===== config.mk =====
export PLATFORM = ihp-sg13g2
export DESIGN_NAME = rvx_wb_bridge
export DESIGN_NICKNAME = d
export VERILOG_FILES = /design/src/rtl/rvx_wb_pkg.sv /design/src/rtl/rvx_wb_bridge_timeout.sv /design/src/rtl/rvx_wb_bridge.sv
export SDC_FILE = /design/constraint.sdc
export NUM_CORES = 1
export LEC_CHECK = 0
export BUFFER_PORTS_ARGS = -buffer_cell sg13g2_buf_2
export CAP_MARGIN = 20
export CORE_MARGIN = 20
export CORE_UTILIZATION = 30
export CTS_CLUSTER_SIZE = 7
export DETAILED_ROUTE_END_ITERATION = 16
export GPL_TIMING_DRIVEN = 0
export REMOVE_ABC_BUFFERS = 1
export SETUP_SLACK_MARGIN = 0.05
export SLEW_MARGIN = 20
export SYNTH_ARGS = -nofsm -noshare
export SYNTH_HDL_FRONTEND = slang
export SYNTH_HIERARCHICAL = 1
export SYNTH_SLANG_ARGS = --single-unit

===== constraint.sdc =====
create_clock -name clk -period 2.1 [get_ports clk]
set_input_delay 0.42 -clock clk [delete_from_list [all_inputs] [get_ports clk]]
set_output_delay 0.42 -clock clk [all_outputs]
set_load 0.1 [all_outputs]

===== src/rtl/rvx_wb_pkg.sv =====
// Shared types and constants for the rvx_core to Wishbone classic bridge.
package rvx_wb_pkg;

  typedef enum logic [1:0] {
    IDLE  = 2'd0,
    READ  = 2'd1,
    WRITE = 2'd2,
    DONE  = 2'd3
  } state_t;

  // Pattern handed back to the core when a read is abandoned by the timeout.
  localparam logic [31:0] ERR_READ_DATA_DEFAULT = 32'hDEADBEEF;

  // All-lanes byte select for a bus of data_width bits; callers size-cast the
  // result down to DATA_WIDTH/8 bits.
  function automatic logic [63:0] sel_all(input int data_width);
    logic [63:0] mask;
    mask = '0;
    for (int i = 0; i < 64; i++) begin
      if (i < data_width / 8) mask[i] = 1'b1;
    end
    return mask;
  endfunction

endpackage


===== src/rtl/rvx_wb_bridge_timeout.sv =====
// Wait-state watchdog for the bridge: counts bus cycles spent waiting for an
// ack and flags the cycle in which the budget runs out.
module wb_timeout_counter #(
  parameter int TIMEOUT_CYCLES = 256
) (
  input  logic clk,
  input  logic rst_n,
  input  logic clear,
  input  logic count_en,
  output logic expired
);

  if (TIMEOUT_CYCLES == 0) begin : g_disabled
    // Timeout switched off: the bridge waits for an ack forever.
    logic unused_inputs;
    assign unused_inputs = clk ^ rst_n ^ clear ^ count_en;
    assign expired       = 1'b0;
  end else begin : g_enabled
    localparam int CNT_W = $clog2(TIMEOUT_CYCLES + 1);
    // expired is raised while the last allowed wait cycle is in progress, so
    // the abort edge ends exactly TIMEOUT_CYCLES wait cycles after entry.
    localparam logic [CNT_W-1:0] LAST_WAIT = CNT_W'(TIMEOUT_CYCLES - 1);

    logic [CNT_W-1:0] count_q;

    // Count un-acked bus cycles; cleared whenever the bridge is not on the bus.
    always_ff @(posedge clk or negedge rst_n) begin
      if (!rst_n) begin
        count_q <= '0;
      end else if (clear) begin
        count_q <= '0;
      end else if (count_en && (count_q != LAST_WAIT)) begin
        count_q <= count_q + 1'b1;
      end
    end

    assign expired = count_en && (count_q == LAST_WAIT);
  end

endmodule


===== src/rtl/rvx_wb_bridge.sv =====
// Registered bridge from the rvx_core request/response port to a single-master
// Wishbone classic bus, with byte-select generation, write-first arbitration
// and a wait-state timeout.
//
// state | meaning
// ------+---------------------------------------------------------------
// IDLE  | no access in flight; samples write_request, then read_request
// READ  | read bus cycle in progress, waiting for ack or timeout
// WRITE | write bus cycle in progress, waiting for ack or timeout
// DONE  | response pulse cycle; requests are not sampled here
module rvx_wb_bridge
  import rvx_wb_pkg::*;
#(
  parameter int                    ADDR_WIDTH     = 32,
  parameter int                    DATA_WIDTH     = 32,
  parameter int                    TIMEOUT_CYCLES = 256,
  parameter logic [DATA_WIDTH-1:0] ERR_READ_DATA  = DATA_WIDTH'(ERR_READ_DATA_DEFAULT)
) (
  input  logic                    clk,
  input  logic                    rst_n,
  input  logic [ADDR_WIDTH-1:0]   rw_address,
  input  logic                    read_request,
  input  logic                    write_request,
  input  logic [DATA_WIDTH-1:0]   write_data,
  input  logic [DATA_WIDTH/8-1:0] write_strobe,
  output logic [DATA_WIDTH-1:0]   read_data,
  output logic                    read_response,
  output logic                    write_response,
  output logic                    wb_cyc_o,
  output logic                    wb_stb_o,
  output logic                    wb_we_o,
  output logic [ADDR_WIDTH-1:0]   wb_addr_o,
  output logic [DATA_WIDTH-1:0]   wb_data_o,
  output logic [DATA_WIDTH/8-1:0] wb_sel_o,
  input  logic [DATA_WIDTH-1:0]   wb_data_i,
  input  logic                    wb_ack_i,
  output logic                    bus_err_o
);

  localparam int SEL_W = DATA_WIDTH / 8;
  localparam logic [SEL_W-1:0] SEL_ONES = SEL_W'(sel_all(DATA_WIDTH));

  state_t                  state_q, state_d;
  logic [ADDR_WIDTH-1:0]   addr_q, addr_d;
  logic [DATA_WIDTH-1:0]   wdata_q, wdata_d;
  logic [SEL_W-1:0]        sel_q, sel_d;
  logic [DATA_WIDTH-1:0]   rdata_q, rdata_d;
  logic                    rresp_q, rresp_d;
  logic                    wresp_q, wresp_d;
  logic                    err_q, err_d;
  logic                    on_bus;
  logic                    expired;
  logic [ADDR_WIDTH-1:0]   word_addr;

  // Sub-word placement is done by the core through write_strobe, so the low
  // address bits never reach the bus.
  logic unused_addr_bits;
  assign unused_addr_bits = ^rw_address[1:0];
  assign word_addr        = {rw_address[ADDR_WIDTH-1:2], 2'b00};

  assign on_bus = (state_q == READ) || (state_q == WRITE);

  wb_timeout_counter #(
    .TIMEOUT_CYCLES(TIMEOUT_CYCLES)
  ) u_timeout (
    .clk      (clk),
    .rst_n    (rst_n),
    .clear    (!on_bus),
    .count_en (on_bus && !wb_ack_i),
    .expired  (expired)
  );

  // State, latched access fields and response flops.
  always_ff @(posedge clk or negedge rst_n) begin
    if (!rst_n) begin
      state_q <= IDLE;
      addr_q  <= '0;
      wdata_q <= '0;
      sel_q   <= '0;
      rdata_q <= '0;
      rresp_q <= 1'b0;
      wresp_q <= 1'b0;
      err_q   <= 1'b0;
    end else begin
      state_q <= state_d;
      addr_q  <= addr_d;
      wdata_q <= wdata_d;
      sel_q   <= sel_d;
      rdata_q <= rdata_d;
      rresp_q <= rresp_d;
      wresp_q <= wresp_d;
      err_q   <= err_d;
    end
  end

  // Next-state, latching and response decisions; ack is checked before the
  // timeout so a late ack in the expiry cycle still completes normally.
  always_comb begin
    state_d = state_q;
    addr_d  = addr_q;
    wdata_d = wdata_q;
    sel_d   = sel_q;
    rdata_d = rdata_q;
    rresp_d = 1'b0;
    wresp_d = 1'b0;
    err_d   = 1'b0;
    unique case (state_q)
      IDLE: begin
        if (write_request) begin
          addr_d  = word_addr;
          wdata_d = write_data;
          sel_d   = write_strobe;
          if (write_strobe == '0) begin
            // Nothing to store: acknowledge the core without touching the bus.
            wresp_d = 1'b1;
            state_d = DONE;
          end else begin
            state_d = WRITE;
          end
        end else if (read_request) begin
          addr_d  = word_addr;
          sel_d   = SEL_ONES;
          state_d = READ;
        end
      end
      READ: begin
        if (wb_ack_i) begin
          rdata_d = wb_data_i;
          rresp_d = 1'b1;
          state_d = DONE;
        end else if (expired) begin
          rdata_d = ERR_READ_DATA;
          rresp_d = 1'b1;
          err_d   = 1'b1;
          state_d = DONE;
        end
      end
      WRITE: begin
        if (wb_ack_i) begin
          wresp_d = 1'b1;
          state_d = DONE;
        end else if (expired) begin
          wresp_d = 1'b1;
          err_d   = 1'b1;
          state_d = DONE;
        end
      end
      DONE: begin
        state_d = IDLE;
      end
      default: begin
        state_d = IDLE;
      end
    endcase
  end

  assign wb_cyc_o       = on_bus;
  assign wb_stb_o       = on_bus;
  assign wb_we_o        = (state_q == WRITE);
  assign wb_addr_o      = addr_q;
  assign wb_data_o      = wdata_q;
  assign wb_sel_o       = sel_q;
  assign read_data      = rdata_q;
  assign read_response  = rresp_q;
  assign write_response = wresp_q;
  assign bus_err_o      = err_q;

endmodule


======== Yosys cells after proc, flatten, opt, wreduce, memory -nomap -nowiden ========
Index checks and enable logic that the tools add are counted.
W data, S select, Z words.
storage, ports and cells
  output and inout port bits .............. 106
  input bits .............................. 105
  flip-flop bits (word level) ............. 114
  word-level logic and storage cells ...... 54
cells by class
  add/sub/neg operators ................... 1
  eq/ne operators ......................... 8
  multiplexer cells ....................... 22
  reduce and logical (&&, ||, !) cells .... 14
operator list
  operator               number
  $mux W32               4
  $mux W9                2
  $add A9 B1 Y9 const B  1
  $eq A9 B8 Y1 const B   1
  $ne A9 B8 Y1 const B   1
  $mux W1                8
  $mux W2                4
  $mux W4                2
  $reduce_and A2 Y1      4
  $pmux W2 S3            1
  $eq A2 B2 Y1 const B   2
  $logic_not A4 Y1       1
  $reduce_bool A2 Y1     2
  $logic_and A1 B1 Y1    3
  $ne A3 B1 Y1 const B   1
  $ne A3 B3 Y1 const B   1
  $eq A2 B1 Y1 const B   1
  $logic_not A2 Y1       1
  $ne A2 B1 Y1 const B   1
  $pmux W1 S2            1
  $reduce_or A2 Y1       1
  $logic_not A1 Y1       1
  $logic_or A1 B1 Y1     1

======== Logic depth before layout (Yosys ltp) ========
Gate-level depths: netlist of the first run.
  word-level depth ........................ 7
  depth in mapped cells ................... 9
  depth with buffers taken out ............ 7

======== Modules after synthesis ========
Netlist of the first run, hierarchy kept.
modules (own cells, without submodules)
  module              area each (um^2)  seq. area each (um^2)  cells an instance  instances
  rvx_wb_bridge       7473.3            5045.8                 317                1
  wb_timeout_counter  836.4             440.9                  50                 1

======== Worst setup path before layout of the first run ========
Ideal clock, no wire load.
  path type ............................... reg2out
  start point ............................. reg state_q[0]
  end point ............................... out wb_stb_o
  stages on the path, launching flop included .. 4
  path buffers ............................ 1
  slack ................................... 574 ps
  data arrival time ....................... 1106 ps
  required time ........................... 1680 ps
  cells stage by stage .................... dfrbpq_1 -> xnor2_1 -> inv_1 -> buf_1
on the way
  longest elaborated chain between the ends .. 2
  elaborated cells between the ends (all ways) .. 3
  those cells by class .................... eq/ne: 2; reduce/logical: 1
ends and longest elaborated chain
  item                                                 RTL line             text
  start, declared                                      rvx_wb_bridge.sv:43  state_t state_q, state_d;
  start signal, assigned                               rvx_wb_bridge.sv:85  state_q <= state_d;
  $eq A2 B1 Y1 / $eq A2 B2 Y1 (equally long branches)  rvx_wb_bridge.sv:61  assign on_bus = (state_q == READ) || (state_q == WRITE);
  $logic_or A1 B1 Y1 *                                 rvx_wb_bridge.sv:61
  end, declared                                        rvx_wb_bridge.sv:30  output logic wb_stb_o,
Mark *: on every way between the ends. The rest lies on a longest branch, timed or not.

======== Final worst setup path of the first run ========
  start point ............................. reg state_q[0]
  end point ............................... reg rdata_q[17] (netlist: read_data[17])
on the way
  longest elaborated chain between the ends .. 6
  elaborated cells between the ends (all ways) .. 7
  those cells by class .................... eq/ne: 2; reduce/logical: 5
ends and longest elaborated chain
  item                                                 RTL line                     text
  $eq A2 B1 Y1 / $eq A2 B2 Y1 (equally long branches)  rvx_wb_bridge.sv:61
  $logic_or A1 B1 Y1 *                                 rvx_wb_bridge.sv:61
  $logic_and A1 B1 Y1 *                                rvx_wb_bridge.sv:69          .count_en (on_bus && !wb_ack_i),
  $logic_and A1 B1 Y1 *                                rvx_wb_bridge_timeout.sv:37  assign expired = count_en && (count_q == LAST_WAIT);
  via expired                                          rvx_wb_bridge.sv:52          logic expired;
  $reduce_bool A2 Y1 (no line) *                       -
  $reduce_and A2 Y1 (no line) *                        -
  end signal, assigned                                 rvx_wb_bridge.sv:89          rdata_q <= rdata_d;
  end, declared                                        rvx_wb_bridge.sv:47          logic [DATA_WIDTH-1:0] rdata_q, rdata_d;
The timed path passes the listed nets; every way through them passes the cells marked *.
A chain may end at the register's enable or synchronous reset.

==> metrics, run 1 <==
Syn Area/Cell around 23 um^2; CORE AREA between 0.02 and 0.03 mm^2; worst IR drop on VDD approximately 25 mV; status complete, but fails checks; internal power about 6.5 mW; Max-Cap Viols 0; number of global-route vias before repair between 3000 and 4000; CP Capture Type flop; Via density 5.637; Worst Tran Pin Value between 0.2 and 0.25 ns; Critical Path Max Stage Delay around 0.25 ns; Worst Path Arrival between 2 and 2.5 ns; violated checks max-fanout violations; Synth top area share 0.6603; CP dominant cell by count buf_1; CP max stage cell dfrbpq_1; max-fanout violation count 1; Routed WL per cell between 30 and 40 um; pre-CTS setup slack 0.02792 ns; Hold Crit Class flop to flop; Antenna Nets Post-Route 0; row count 43; Fmax 540.2 MHz; Slew Limit Fails 0; Switching Fraction 0.4342; initial DRC count between 100 and 150; Remaining DRCs 0; Mapped Cells roughly 370; clock sink count 112; DP Cell Count approximately 600; worst hold margin about 0.29 ns; CTS tree built; Diodes inserted 0; Area contributors post-synth dfrbpq_1 66%, mux2_1 14%, nor2_1 3.8%, a21oi_1 3.1%, inv_1 3.0%; GRT overflow 0; Die Span X approximately 210 um; final HPWL from detailed placement ~16000 um; FF+latch count, synth 112; most area-hungry cell type in the Yosys netlist dfrbpq_1; Hold Vio Cnt, Final 0; Starting Density 0.3078; die area about 0.043 mm^2; crit share post-route 0.8815; CP startpoint kind flop; Leakage around 1100 nW; synthesis-to-layout area growth 32.45%; Finished Layout Cells ~610; crit-path max FO 8; root buffer cell buf_8; Gate power share 0.457; total number of vias between 3000 and 4000; clock power share 0.152; Rel. slew slack 0.9004; setup ws final 0.2489 ns; Total Routing Usage GR 0.06200; Tapcell Cnt 0; initial antenna violation count 0; Synth Cell Area 0.008310 mm^2; chip height a little over 200 um; library cells used by synthesis 33; Setup Skew between 0.02 and 0.025 ns; first-pass GRT wire length between 20000 and 30000 um; clk buf depth 2; I/O Pins between 200 and 250; Initial DRT Pass Iterations 4; Num CTS Buffers 17; Final Power between 10 and 15 mW; Req. time, crit path ~2.3 ns; RePlAce Congestion between 0.5 and 0.6; post-synthesis sequential area ratio 0.6603; commonest cells in the netlist 112 x dfrbpq_1, 63 x mux2_1, 46 x inv_1, 43 x nor2_1, 28 x a21oi_1; most common cell in the netlist dfrbpq_1; H-tree depth 4; layout net count 721; post-layout minimum cycle time roughly 1.9 ns; RSZ-0062 raised after global routing false; # hold bufs at CTS 0; Clock transition at path regs approximately 0.030 ns; share of cells above drive strength 1 0.3811; Pwr Density 1042 mW/mm^2; Top FF cell, synth dfrbpq_1; Setup violations, final 0; WS Path Type flop to flop; crit-path cells xnor2_1 -> buf_1 -> nor2_2 -> nand4_1 -> nor3_2 -> nor2_1 -> nand2b_2 -> buf_1 -> buf_1 -> a21o_1; part of the power in registers 0.391; Post-Route WL ~20000 um; Buffers on Ports roughly 200; Psw 4.979 mW; insertion delay to the later sink of the worst-skew pair around 0.32 ns; largest net degree at the start of global routing 17; Yosys Warn Count 4
==> placed cells by master (no fill, tap or decap), types with 5 or more instances in the layout <==
| cell type | Yosys | final |
|---|---|---|
| a22oi_1 | 6 | 6 |
| buf_1 | 6 | 40 |
| nor2_1 | 43 | 42 |
| buf_16 | 0 | 16 |
| buf_2 | 5 | 207 |
| nand2b_1 | 6 | 5 |
| dfrbpq_1 | 112 | 112 |
| a21o_1 | 8 | 8 |
| mux2_1 | 63 | 63 |
| a21oi_1 | 28 | 28 |
| inv_1 | 46 | 46 |
| nor3_1 | 8 | 7 |
==> cell families (layout without fill, tap and decap cells) <==
kind of cell,after synthesis,after routing,share of synthesized area
flip-flops,112,112,0.6603
AND/OR/NAND/NOR,81,81,0.08537
other,1,2,0.0008734
AO/OA/AOI/OAI,45,45,0.05456
XOR/XNOR,1,1,0.001747
buffers and inverters,64,310,0.05961
multiplexers,63,63,0.1376
==> metal layers <==
metal	wire length, um	vias up	track usage
Metal4	120	0	0
Metal1	-	1802	-
Metal3	9264	39	0.1022
Metal2	10410	1620	0.1512
Metal5	0	-	0
==> critical path: cells and delay by family, from the launching register on <==
kind | cells | cell delay [ns]
simple gates | 5 | 0.76
buf+inv | 3 | 0.47
compound gates | 1 | 0.15
xor+xnor | 1 | 0.12
flops | 1 | 0.25
==> timing repair <==
| item | in CTS | in global routing |
|---|---|---|
| setup endpoints to repair | 15 | 15 |
| setup buffers | 0 | 0 |
| resized for setup | 1 | 3 |
| endpoints found under the hold margin | 0 | 0 |
==> sequential cells by signal (all words and copies together) (netlist names) <==
| register | flops |
|---|---|
| bus_err_o | 1 |
| read_data | 32 |
| read_response | 1 |
| state_q | 2 |
| u_timeout/g_enabled.count_q | 9 |
| wb_addr_o | 30 |
| wb_data_o | 32 |
| wb_sel_o | 4 |
| write_response | 1 |
==> per-stage QoR <==
stage	area (um^2)	utilization	setup TNS, ns
2_1_floorplan	8072	-	0
3_3_place_gp	9941	0.3683	-11.25
3_5_place_dp	10240	0.3793	0
4_1_cts	10990	0.4072	0
5_1_grt	11010	0.4077	0
6_report	11010	0.4077	0
==> path summary, 6_finish.rpt <==
kind                             start            end  slack (ns)  cells past startpoint
max                         state_q[0]  read_data[17]        0.25                     10
min                        wb_sel_o[3]    wb_sel_o[3]        0.29                      2
max reg2reg                 state_q[0]  read_data[17]        0.25                     10
min reg2reg                wb_sel_o[3]    wb_sel_o[3]        0.29                      2
max in group asynchronous        rst_n  wb_data_o[14]        1.03                      4
min in group asynchronous        rst_n   wb_data_o[8]        0.51                      2
==> layout make-up <==
class / instances / area [um^2]
tie cells: 2 / 14.52
repair buffers: 247 / 2168
clock buffers: 17 / 749.3
flip-flops and latches: 112 / 5487
fillers: 1630 / 15990
multi-input cells: 190 / 2337
inverters: 46 / 250.4
==> power groups by stage <==
stage | combinational, mW | clock [mW] | sequential [mW]
6_report | 5.24 | 1.74 | 4.48
5_1_grt | 5.45 | 1.85 | 4.56
4_1_cts | 5.29 | 1.78 | 4.50
3_5_place_dp | 5.29 | 0 | 4.51
3_3_place_gp | 5.21 | 0 | 4.50
2_1_floorplan | 1.03 | 0 | 7.56
Note: power is estimated with default switching activity, not from simulation.
==> inputs of run 2 (changes only) <==
==> constraint.sdc (replaced) <==
create_clock -name clk -period 2.1 [get_ports clk]
set_input_delay 0 -clock clk [delete_from_list [all_inputs] [get_ports clk]]
set_output_delay 0 -clock clk [all_outputs]
set_load 0.1 [all_outputs]
==> run 2 against run 1 <==
  * The run still ends with max-fanout violations unresolved
  * Clock skew is 0.00092 ns lower
  * First-iteration DRC count rose by 39%
  * Design area increased by 15%
  * Highest routed layer is now Metal5
==> metrics, run 2 (synthesis gave the netlist of run 1 again) <==
chip height just over 200 um; Setup Skew ~0.020 ns; CP Capture Type flop; Setup violations, final 0; Tapcell Cnt 0; layout net count a little over 800; I/O Pins roughly 210; initial DRC count ~200; cell family contributing the most delay on the critical path simple AND/OR/NAND/NOR gates; crit-path cells xnor2_1 -> buf_1 -> nor2_2 -> nand4_1 -> nor3_2 -> nor2_1 -> nand2b_2 -> buf_1 -> buf_1 -> a21o_1; max-fanout violation count 1; first-pass GRT wire length approximately 32000 um; violated checks max-fanout violations; root buffer cell buf_8; clk buf depth 2; Post-Route WL between 20000 and 25000 um; leading cell types in the layout, fill and taps excluded 207 x buf_2, 112 x dfrbpq_1, 101 x dlygate4sd3_1, 63 x mux2_1, 46 x inv_1; clock sink count about 110; H-tree depth 4; Starting Density 0.3078; GRT overflow 0; post-layout minimum cycle time 1.863 ns; share of cells above drive strength 1 0.3273; Slew Limit Fails 0; setup ws final 0.2366 ns; Critical Path Max Stage Delay around 0.25 ns; Worst R2R Start state_q[0]; Via density 5.495; die area between 0.04 and 0.05 mm^2; CTS tree built; largest net degree at the start of global routing 17; Hold Vio Cnt, Final 0; Worst Path Arrival ~2 ns; Fmax between 500 and 600 MHz; CP dominant cell by count buf_1; pre-CTS setup slack about 0.028 ns; Finished Layout Cells 715; status complete, but fails checks; cell depth of the worst setup path 10; Total Routing Usage GR 0.06947; insertion delay to the later sink of the worst-skew pair about 0.31 ns; Max-Cap Viols 0; Req. time, crit path about 2.3 ns; Remaining DRCs 0; Antenna Nets Post-Route 0; worst IR drop on VDD 25.29 mV; crit-path max FO 8; Clock transition at path regs ~0.030 ns; Initial DRT Pass Iterations 4; Die Span X 206.4 um; synthesis-to-layout area growth 52.29%; Num CTS Buffers 17; Diodes inserted 0; crit path buf inv count 3; Hold Crit Class input port to asynchronous set/reset pin; RePlAce Congestion 0.5839; setup_tns 0 ns; FF-to-FF setup slack between 0.2 and 0.25 ns; final HPWL from detailed placement roughly 16000 um; WS Path Type flop to flop; Routed WL per cell ~31 um; crit share post-route 0.8874; number of global-route vias before repair 4211; CP max stage cell dfrbpq_1; Pwr Density 918.1 mW/mm^2; Rel. slew slack 0.8995; Leakage 1017 nW; RSZ-0062 raised after global routing false; Buffers on Ports 206; CP startpoint kind flop; DP Cell Count roughly 600; row count 43; reg2reg end read_data[17]; commonest non-fill, non-tap cell in the layout buf_2; Worst Tran Pin Value ~0.25 ns; total number of vias 3929; postcts setup bufs 0; CORE AREA approximately 0.027 mm^2; R2R cell count 10; initial antenna violation count 0
run 2: changes by cell type in the layout (fill, tap and decap cells not counted), sizes merged:
cell	change
dlygate4sd3	+101
run 2: per-stage QoR:
| step | power (mW) | hold slack (ns) | area (um^2) | util |
|---|---|---|---|---|
| after floorplan | 8.592 | 0.09701 | 8072 | - |
| after global placement | 9.703 | 0.1777 | 9941 | 0.3683 |
| after detailed placement | 9.796 | 0.1801 | 10240 | 0.3793 |
| after CTS | 11.68 | 0.09047 | 12640 | 0.4683 |
| after global routing | 12.02 | 0.1345 | 12660 | 0.4688 |
| final | 11.62 | 0.09242 | 12660 | 0.4688 |
run 2: metal layers:
| metal | global-route usage | part of all wire | wire (um) |
|---|---|---|---|
| Metal2 | 0.1816 | 0.55 | 12330 |
| Metal3 | 0.1036 | 0.43 | 9476 |
| Metal4 | 0.001899 | 0.020 | 446 |
| Metal5 | 0 | 0.00036 | 8 |
run 2: worst max path at each step:
stage / start / to / slack (ns)
2_1_floorplan: state_q[0] / read_data[14] / 0.22
6_report: state_q[0] / read_data[17] / 0.24
3_3_place_gp: state_q[0] / read_data[4] / -0.39
3_5_place_dp: state_q[0] / read_data[22] / 0.03
5_1_grt: state_q[0] / read_data[17] / 0.1
4_1_cts: state_q[0] / read_data[22] / 0.11
run 2: final cells by class:
cell class | instances | area, um^2
inverter | 46 | 250.4
timing repair buffer | 348 | 3818
clock buffer | 17 | 749.3
multi-input combinational | 190 | 2337
sequential | 112 | 5487
tie | 2 | 14.52
fill | 1483 | 14340
run 2: power by group:
group          internal [mW]  switching [mW]  total (mW)
Clock                   1.14           0.596        1.74
Combinational           1.27            4.11        5.39
Sequential              4.17           0.321        4.49
Total                   6.59            5.03        11.6
run 2: repair_timing:
action	in CTS	in global routing
resized for setup	1	3
hold buffers	101	0
endpoints found under the hold margin	105	0
setup endpoints to repair	15	17
